[config.mk]
export PLATFORM = ihp-sg13g2
export DESIGN_NAME = apb_master_flat
export DESIGN_NICKNAME = d
export VERILOG_FILES = /design/src/rtl/apb_master_if.sv /design/src/rtl/apb_master.sv /design/src/flat_wrapper.sv
export SDC_FILE = /design/constraint.sdc
export NUM_CORES = 1
export LEC_CHECK = 0
export BUFFER_PORTS_ARGS = -buffer_cell sg13g2_buf_2
export CAP_MARGIN = 20
export CORE_ASPECT_RATIO = 0.6
export CORE_MARGIN = 20
export CORE_UTILIZATION = 47
export CTS_CLUSTER_SIZE = 7
export DETAILED_ROUTE_END_ITERATION = 10
export MAX_ROUTING_LAYER = Metal4
export PLACE_DENSITY = 0.85
export SLEW_MARGIN = 30
export SYNTH_ARGS = -nofsm -noshare
export SYNTH_HDL_FRONTEND = slang
export SYNTH_SLANG_ARGS = --single-unit
[constraint.sdc]
create_clock -name pclk -period 1.2 [get_ports pclk]
set_input_delay 0.12 -clock pclk [delete_from_list [all_inputs] [get_ports pclk]]
set_output_delay 0.12 -clock pclk [all_outputs]
set_load 0.02 [all_outputs]
[src/rtl/apb_master_if.sv]
// apb_master_if: upstream request/response handshake plus APB initiator bus, with master (bridge) and slave (environment) views.
interface apb_master_if #(
  parameter int ADDR_WIDTH = 32,
  parameter int DATA_WIDTH = 32
);
  logic                  req_valid;
  logic                  req_ready;
  logic [ADDR_WIDTH-1:0] req_addr;
  logic [DATA_WIDTH-1:0] req_wdata;
  logic                  req_we;
  logic [3:0]            req_stb;
  logic                  rsp_valid;
  logic [DATA_WIDTH-1:0] rsp_rdata;
  logic                  rsp_err;
  logic [ADDR_WIDTH-1:0] paddr;
  logic [DATA_WIDTH-1:0] pdata;
  logic                  psel;
  logic                  penable;
  logic                  pwrite;
  logic [3:0]            pstb;
  logic [DATA_WIDTH-1:0] prdata;
  logic                  pready;
  logic                  perr;
  modport master (
    input  req_valid, req_addr, req_wdata, req_we, req_stb, prdata, pready, perr,
    output req_ready, rsp_valid, rsp_rdata, rsp_err, paddr, pdata, psel, penable, pwrite, pstb
  );
  modport slave (
    output req_valid, req_addr, req_wdata, req_we, req_stb, prdata, pready, perr,
    input  req_ready, rsp_valid, rsp_rdata, rsp_err, paddr, pdata, psel, penable, pwrite, pstb
  );
endinterface

[src/rtl/apb_master.sv]
// apb_master: bridges one valid/ready request at a time onto an APB SETUP/ACCESS transfer and returns a one-cycle response.
// Optional ACCESS-phase timeout is enabled by defining APB_MASTER_TIMEOUT_EN.
module apb_master #(
  parameter int ADDR_WIDTH     = 32,
  parameter int DATA_WIDTH     = 32,
  parameter int TIMEOUT_CYCLES = 16
) (
  input logic          pclk,
  input logic          presetn,
  apb_master_if.master bus
);
  typedef enum logic [1:0] {IDLE, SETUP, ACCESS} state_t;
  state_t                r_state, w_next;
  logic                  r_req_ready;
  logic [ADDR_WIDTH-1:0] r_paddr;
  logic [DATA_WIDTH-1:0] r_pdata;
  logic                  r_psel;
  logic                  r_penable;
  logic                  r_pwrite;
  logic [3:0]            r_pstb;
  logic                  r_rsp_valid;
  logic [DATA_WIDTH-1:0] r_rsp_rdata;
  logic                  r_rsp_err;
  logic                  w_accept;
  logic                  w_done;
  logic                  w_tmo;
  assign w_accept = r_state == IDLE && bus.req_valid;
  assign w_done   = r_state == ACCESS && bus.pready;
`ifdef APB_MASTER_TIMEOUT_EN
  localparam int CW = $clog2(TIMEOUT_CYCLES + 1);
  logic [CW-1:0] r_cnt;
  // Counts consecutive wait cycles; a ready in the firing cycle takes priority.
  always_ff @(posedge pclk or negedge presetn)
    if (!presetn) r_cnt <= '0;
    else if (r_state == SETUP) r_cnt <= '0;
    else if (r_state == ACCESS && !bus.pready) r_cnt <= r_cnt + 1'b1;
  assign w_tmo = r_state == ACCESS && !bus.pready && r_cnt == CW'(TIMEOUT_CYCLES - 1);
`else
  logic w_unused_tmo;
  assign w_unused_tmo = |TIMEOUT_CYCLES;
  assign w_tmo = 1'b0;
`endif
  always_ff @(posedge pclk or negedge presetn)
    if (!presetn) r_state <= IDLE;
    else r_state <= w_next;
  always_comb begin
    w_next = r_state;
    case (r_state)
      IDLE:    w_next = bus.req_valid ? SETUP : IDLE;
      SETUP:   w_next = ACCESS;
      ACCESS:  w_next = (w_done || w_tmo) ? IDLE : ACCESS;
      default: w_next = IDLE;
    endcase
  end
  always_ff @(posedge pclk or negedge presetn)
    if (!presetn) begin
      r_req_ready <= 1'b1;
      r_psel      <= 1'b0;
      r_penable   <= 1'b0;
      r_paddr     <= '0;
      r_pdata     <= '0;
      r_pwrite    <= 1'b0;
      r_pstb      <= '0;
      r_rsp_valid <= 1'b0;
      r_rsp_rdata <= '0;
      r_rsp_err   <= 1'b0;
    end else begin
      r_req_ready <= w_next == IDLE;
      r_psel      <= w_next != IDLE;
      r_penable   <= w_next == ACCESS;
      r_rsp_valid <= w_done || w_tmo;
      if (w_accept) begin
        r_paddr  <= bus.req_addr;
        r_pdata  <= bus.req_wdata;
        r_pwrite <= bus.req_we;
        r_pstb   <= bus.req_we ? bus.req_stb : 4'b0000;
      end
      if (w_done) begin
        r_rsp_err <= bus.perr;
        if (!r_pwrite) r_rsp_rdata <= bus.prdata;
      end else if (w_tmo) begin
        r_rsp_err   <= 1'b1;
        r_rsp_rdata <= '0;
      end
    end
  assign bus.req_ready = r_req_ready;
  assign bus.paddr     = r_paddr;
  assign bus.pdata     = r_pdata;
  assign bus.psel      = r_psel;
  assign bus.penable   = r_penable;
  assign bus.pwrite    = r_pwrite;
  assign bus.pstb      = r_pstb;
  assign bus.rsp_valid = r_rsp_valid;
  assign bus.rsp_rdata = r_rsp_rdata;
  assign bus.rsp_err   = r_rsp_err;
endmodule

[src/flat_wrapper.sv]
// flat-port wrapper written by rule: the top's interface ports become plain ports
module apb_master_flat 
#(
  parameter int ADDR_WIDTH     = 32,
  parameter int DATA_WIDTH     = 32,
  parameter int TIMEOUT_CYCLES = 16
)
  (pclk, presetn, bus_req_valid, bus_req_addr, bus_req_wdata, bus_req_we, bus_req_stb, bus_prdata, bus_pready, bus_perr, bus_req_ready, bus_rsp_valid, bus_rsp_rdata, bus_rsp_err, bus_paddr, bus_pdata, bus_psel, bus_penable, bus_pwrite, bus_pstb);
  apb_master_if #(.ADDR_WIDTH(ADDR_WIDTH), .DATA_WIDTH(DATA_WIDTH)) bus_i ();
  input logic pclk;
  input logic presetn;
  input wire logic [$bits(bus_i.req_valid)-1:0] bus_req_valid;
  input wire logic [$bits(bus_i.req_addr)-1:0] bus_req_addr;
  input wire logic [$bits(bus_i.req_wdata)-1:0] bus_req_wdata;
  input wire logic [$bits(bus_i.req_we)-1:0] bus_req_we;
  input wire logic [$bits(bus_i.req_stb)-1:0] bus_req_stb;
  input wire logic [$bits(bus_i.prdata)-1:0] bus_prdata;
  input wire logic [$bits(bus_i.pready)-1:0] bus_pready;
  input wire logic [$bits(bus_i.perr)-1:0] bus_perr;
  output wire logic [$bits(bus_i.req_ready)-1:0] bus_req_ready;
  output wire logic [$bits(bus_i.rsp_valid)-1:0] bus_rsp_valid;
  output wire logic [$bits(bus_i.rsp_rdata)-1:0] bus_rsp_rdata;
  output wire logic [$bits(bus_i.rsp_err)-1:0] bus_rsp_err;
  output wire logic [$bits(bus_i.paddr)-1:0] bus_paddr;
  output wire logic [$bits(bus_i.pdata)-1:0] bus_pdata;
  output wire logic [$bits(bus_i.psel)-1:0] bus_psel;
  output wire logic [$bits(bus_i.penable)-1:0] bus_penable;
  output wire logic [$bits(bus_i.pwrite)-1:0] bus_pwrite;
  output wire logic [$bits(bus_i.pstb)-1:0] bus_pstb;
  assign bus_i.req_valid = bus_req_valid;
  assign bus_i.req_addr = bus_req_addr;
  assign bus_i.req_wdata = bus_req_wdata;
  assign bus_i.req_we = bus_req_we;
  assign bus_i.req_stb = bus_req_stb;
  assign bus_i.prdata = bus_prdata;
  assign bus_i.pready = bus_pready;
  assign bus_i.perr = bus_perr;
  assign bus_req_ready = bus_i.req_ready;
  assign bus_rsp_valid = bus_i.rsp_valid;
  assign bus_rsp_rdata = bus_i.rsp_rdata;
  assign bus_rsp_err = bus_i.rsp_err;
  assign bus_paddr = bus_i.paddr;
  assign bus_pdata = bus_i.pdata;
  assign bus_psel = bus_i.psel;
  assign bus_penable = bus_i.penable;
  assign bus_pwrite = bus_i.pwrite;
  assign bus_pstb = bus_i.pstb;
  apb_master #(.ADDR_WIDTH(ADDR_WIDTH), .DATA_WIDTH(DATA_WIDTH), .TIMEOUT_CYCLES(TIMEOUT_CYCLES)) u_core (.pclk(pclk), .presetn(presetn), .bus(bus_i));
endmodule
==> results of run 1 <==
-- cell type report --
| class | instances | area (um2) |
|---|---|---|
| repair buffers | 280 | 2760 |
| inverters | 4 | 21.8 |
| clock inverters | 5 | 27.2 |
| flip-flops and latches | 107 | 5240 |
| clock buffers | 17 | 749 |
| fillers | 567 | 3850 |
| multi-input cells | 115 | 1980 |
-- worst max-delay path: cells and delay by family (launching register included) --
kind / cells / cell delay [ns]
and+or+nand+nor: 1 / 0.15
DFF: 1 / 0.21
muxes: 1 / 0.21
buffers and inverters: 2 / 0.38
-- state kept, by name, indices dropped and copies added, names as in the netlist --
| register | flops |
|---|---|
| u_core.bus.paddr | 32 |
| u_core.bus.pdata | 32 |
| u_core.bus.rsp_rdata | 32 |
| u_core.bus.pstb | 4 |
| u_core.bus.penable | 1 |
| u_core.bus.psel | 1 |
| u_core.bus.pwrite | 1 |
| u_core.bus.req_ready | 1 |
| u_core.bus.rsp_err | 1 |
| u_core.bus.rsp_valid | 1 |
| u_core.r_state | 1 |
-- logic make-up after synthesis --
group,share of synthesized area
AO/OA/AOI/OAI,0.00491
buffers and inverters,0.0221
flip-flops,0.710
multiplexers,0.251
AND/OR/NAND/NOR,0.0118
-- power breakdown --
group | switching [mW] | internal, mW | total (mW)
Combinational | 2.17 | 2.24 | 4.40
Clock | 0.976 | 2.01 | 2.98
Sequential | 0.605 | 7.24 | 7.84
-- synthesized netlist by cell type --
master / n / area, um2
nand2b_1: 2 / 18.1
nand3b_1: 1 / 12.7
dfrbpq_1: 107 / 5240
buf_2: 7 / 63.5
o21ai_1: 4 / 36.3
inv_1: 4 / 21.8
nor3_1: 1 / 9.07
nor2_2: 1 / 10.9
buf_1: 1 / 7.26
and2_1: 4 / 36.3
mux2_1: 99 / 1800
mux2_2: 3 / 59.9
buf_8: 3 / 70.8
-- metal layers --
| layer | wire [um] | up-vias |
|---|---|---|
| Metal5 | 0 | - |
| Metal4 | 91 | 0 |
| Metal3 | 8020 | 14 |
| Metal2 | 9450 | 1307 |
| Metal1 | - | 1499 |
-- final timing paths --
path	from	to	slack (ns)	cells after the start
worst max register to register	u_core.bus.penable	u_core.bus.paddr[3]	0.13	4
worst min-delay path	bus_prdata[15]	u_core.bus.rsp_rdata[15]	0.02	2
min in group asynchronous	presetn	u_core.bus.rsp_rdata[25]	0.08	1
max in group asynchronous	presetn	u_core.bus.paddr[31]	0.65	3
worst min register to register	u_core.bus.rsp_rdata[8]	u_core.bus.rsp_rdata[8]	0.31	1
worst max-delay path	u_core.bus.penable	u_core.bus.paddr[3]	0.13	4
-- through the flow --
stage	setup slack (ns)	instances	instance area (um2)	hold slack, ns	utilization
floorplan	0.176	237	7380	0.202	-
global placement	0.162	477	9530	0.293	0.651
CTS	0.118	509	10500	0.0000319	0.716
finish	0.132	528	10800	0.0179	0.737
global route	0.0535	528	10800	-0.000205	0.737
detailed placement	0.120	477	9530	0.293	0.651
==> out/metrics.cfg, run 1 <==
[run_status]
status = finished, violations left
violations = max-fanout violations

[place]
hpwl_mm = 14.5
portBuffers = 211
gp_congestion = 0.774

[logic_synthesis]
synthCells = 237
yosysSeqAreaShare = 0.710
ys_ff_latch = 107
syn_nets = 343
synth_warnings = 1
synth.distinct_cells = 13
syn-cell-area_um2 = 7380
synth.avg_cell_area_um2 = 31.2

[timing]
drv_slew = 0
worst_pin_slew_ns = 0.243
clock.fmax_ghz = 0.936
finalHoldViolCount = 0
slew_headroom = 0.903
tns_ns = 0
fin_crit_sh = 0.890
rsz0062_at_grt = false
drv_fanout = 1
fin_crit_ns = 1.07
finalClockSkew_ns = 0.00451
finalSetupViolations = 0

[route]
first_iter_violations = 107
firstDrtPassIters = 4
post_drt_wl_per_cell_um = 33.3
vias_per_cell = 5.34
route.detailed.drc = 0
vias = 2820
wirelength_mm = 17.6
ant_nets = 0

[layout]
diodes = 0
area_growth_pct = 46.0
final_cell_mix = buf_2 (221), dfrbpq_1 (107), mux2_1 (99), dlygate4sd3_1 (29), buf_1 (25)
drive_gt1_frac = 0.468
nets = 631
mostFrequentLayoutCell = buf_2

[clocking]
cts_hold_buf = 10
cts_tree = done
clock-root-buffer = buf_8
cts_resized = 0
cts.sinks = 107
cts_buffers = 17
cts_max_level = 4
clk_pin_slew_worst_paths_ns = 0.03
cts_max_path_buffers = 2
cts_setup_buffers = 0
clock_latency_ns = 0.29

[critical_path]
crit_path_cell_trace = nor3_1, buf_2, buf_1, mux2_1
critPathKind = register to register
arrival_ns = 1.24
path_max_fanout = 8
start_kind = register
crit_required_ns = 1.37
slowest_delay_ns = 0.22
crit_slowest_cell = buf_1
end_kind = register

[grt]
grt.metal4_usage = 0
use_metal3 = 0.139
antenna_found_initial = 0
grt_pass1_vias = 3214
busiest_layer = Metal2
grt_max_degree = 17
track_usage = 0.116
use_metal2 = 0.201
globalRouteOverflowTotal = 0
grt_pass1_wl_mm = 25.4

[die]
start_util = 0.505
taps = 0
dieArea_um2 = 27700
core_area_um2 = 14600
num_rows = 24
ios = 212
die_y_um = 137
die_width_um = 202

[power_and_ir_drop]
powerDensity_nw_per_um2 = 1410
leakage_nw = 351
power.total_mw = 15.2
ir_drop_v = 0.0166

[min_path]
min_path_type = input pin to register

[flow_run]
max_cap_violations = 0

No activity file was read; power rests on OpenSTA's default activity.
==> inputs of run 2 (changes only) <==
Clock period 1.2 ns to 1.1 ns, I/O delays scaled along.
==> out/metrics.cfg, run 2 (synthesis gave the netlist of run 1 again) <==
[grt]
grt_pass1_wl_mm = 27.7
globalRouteOverflowTotal = 0
grt_max_degree = 17
antenna_found_initial = 0
grt_pass1_vias = 3515
track_usage = 0.127

[timing]
tns_ns = 0
setup_slack_ns = 0.0583
drv_fanout = 1
drv_slew = 0
clock.fmax_ghz = 0.960
fin_crit_sh = 0.947
finalSetupViolations = 0
fin_crit_ns = 1.04
slew_headroom = 0.903
worst_pin_slew_ns = 0.244
finalClockSkew_ns = 0.0101
rsz0062_at_grt = false
finalHoldViolCount = 0

[clocking]
cts_buffers = 17
clock_latency_ns = 0.30
cts_tree = done
clock-root-buffer = buf_8
cts_max_level = 4
cts_max_path_buffers = 2
clk_pin_slew_worst_paths_ns = 0.03
cts.sinks = 107

[critical_path]
critPathKind = register to register
arrival_ns = 1.22
r2r-start = u_core.r_state[0]
end_kind = register
crit_path_cell_trace = nor3_1, buf_2, buf_8, buf_2, mux2_1
crit_required_ns = 1.28
crit_slowest_cell = dfrbpq_1
timing.rr.end = u_core.bus.paddr[0]
critPathBufInv = 3
crit_top_cell = buf_2
regToRegSetupSlack_ns = 0.06
slowest_delay_ns = 0.20
ff2ff_path_depth = 5
path_max_fanout = 8
cpLargestDelayFamily = buffers and inverters
cp-startpoint = u_core.r_state[0]
start_kind = register

[layout]
area_growth_pct = 58.0
drive_gt1_frac = 0.435
nets = 684
diodes = 0
mostFrequentLayoutCell = buf_2
final_cell_mix = buf_2 (227), dfrbpq_1 (107), mux2_1 (99), dlygate4sd3_1 (81), buf_1 (20)
utilization = 0.797

[route]
first_iter_violations = 151
firstDrtPassIters = 4
wirelength_mm = 20.2
route.detailed.drc = 0
post_drt_wl_per_cell_um = 34.8
wl_metal2_mm = 11.1
vias = 3127
wl_metal4_um = 313
wl_metal3_mm = 8.78
vias_per_cell = 5.38
ant_nets = 0

[place]
portBuffers = 211
gp_congestion = 0.782
hpwl_mm = 14.3
dp_slack_ns = 0.0713

[min_path]
min_path_type = input pin to register
hp-start = bus_req_wdata[12]
worstHoldEndpoint = u_core.bus.pdata[12]
hold_depth = 2

[die]
core_area_um2 = 14600
start_util = 0.505
die_width_um = 202
die_y_um = 137
ios = 212
num_rows = 24
dieArea_um2 = 27700
taps = 0

[flow_run]
max_cap_violations = 0

[run_status]
status = finished, violations left
violations = max-fanout violations

[power_and_ir_drop]
leakage_nw = 322
powerDensity_nw_per_um2 = 1460
ir_drop_v = 0.0115

-- run 2: cell types whose count changed in the layout (fill, tap and decap cells not counted), sizes merged --
cell / change
dlygate4sd3: +52
buf: +1
-- run 2: routing by layer --
metal,vias to the layer above,share of wire,GRT usage
Metal5,-,0,-
Metal4,0,0.015,0
Metal3,44,0.43,0.146
Metal2,1475,0.55,0.231
Metal1,1608,-,-
-- run 2: power by group --
group	switching (mW)	internal [mW]	total, mW
combinational	2.50	2.58	5.08
clock	1.12	2.19	3.31
sequential	0.715	7.89	8.61
total	4.33	12.7	17.0
-- run 2: how the worst max path moves through the flow --
stage | slack [ns] | depth (start not counted) | endpoint
3_3_place_gp | 0.10 | 5 | u_core.bus.pdata[30]
2_1_floorplan | 0.08 | 4 | u_core.bus.rsp_rdata[0]
6_report | 0.06 | 5 | u_core.bus.paddr[0]
4_1_cts | 0.06 | 4 | u_core.bus.pdata[14]
5_1_grt | 0.004 | 5 | u_core.bus.paddr[0]
3_5_place_dp | 0.07 | 5 | u_core.bus.pdata[25]
-- run 2: per-stage QoR --
step | instance area, um2 | power [mW] | hold WS (ns) | std cells
2_1_floorplan | 7380 | 11.2 | 0.192 | 237
3_3_place_gp | 9560 | 13.3 | 0.282 | 478
3_5_place_dp | 9560 | 13.4 | 0.283 | 478
4_1_cts | 11500 | 16.9 | 0.000281 | 570
5_1_grt | 11700 | 17.6 | 0.000662 | 581
6_report | 11700 | 17.0 | 0.0100 | 581
-- run 2: area by class of cell --
cell class / count / area, um2
fill: 465 / 2970
sequential: 107 / 5240
timing repair buffer: 333 / 3650
clock inverter: 5 / 27.2
multi-input combinational: 115 / 1980
clock buffer: 17 / 749
inverter: 4 / 21.8
-- run 2: timing repair --
item,CTS,global route
setup buffers,0,0
gates resized for setup,0,2
hold buffers,70,11
endpoints found under the hold margin,71,11
setup endpoints to repair,0,4
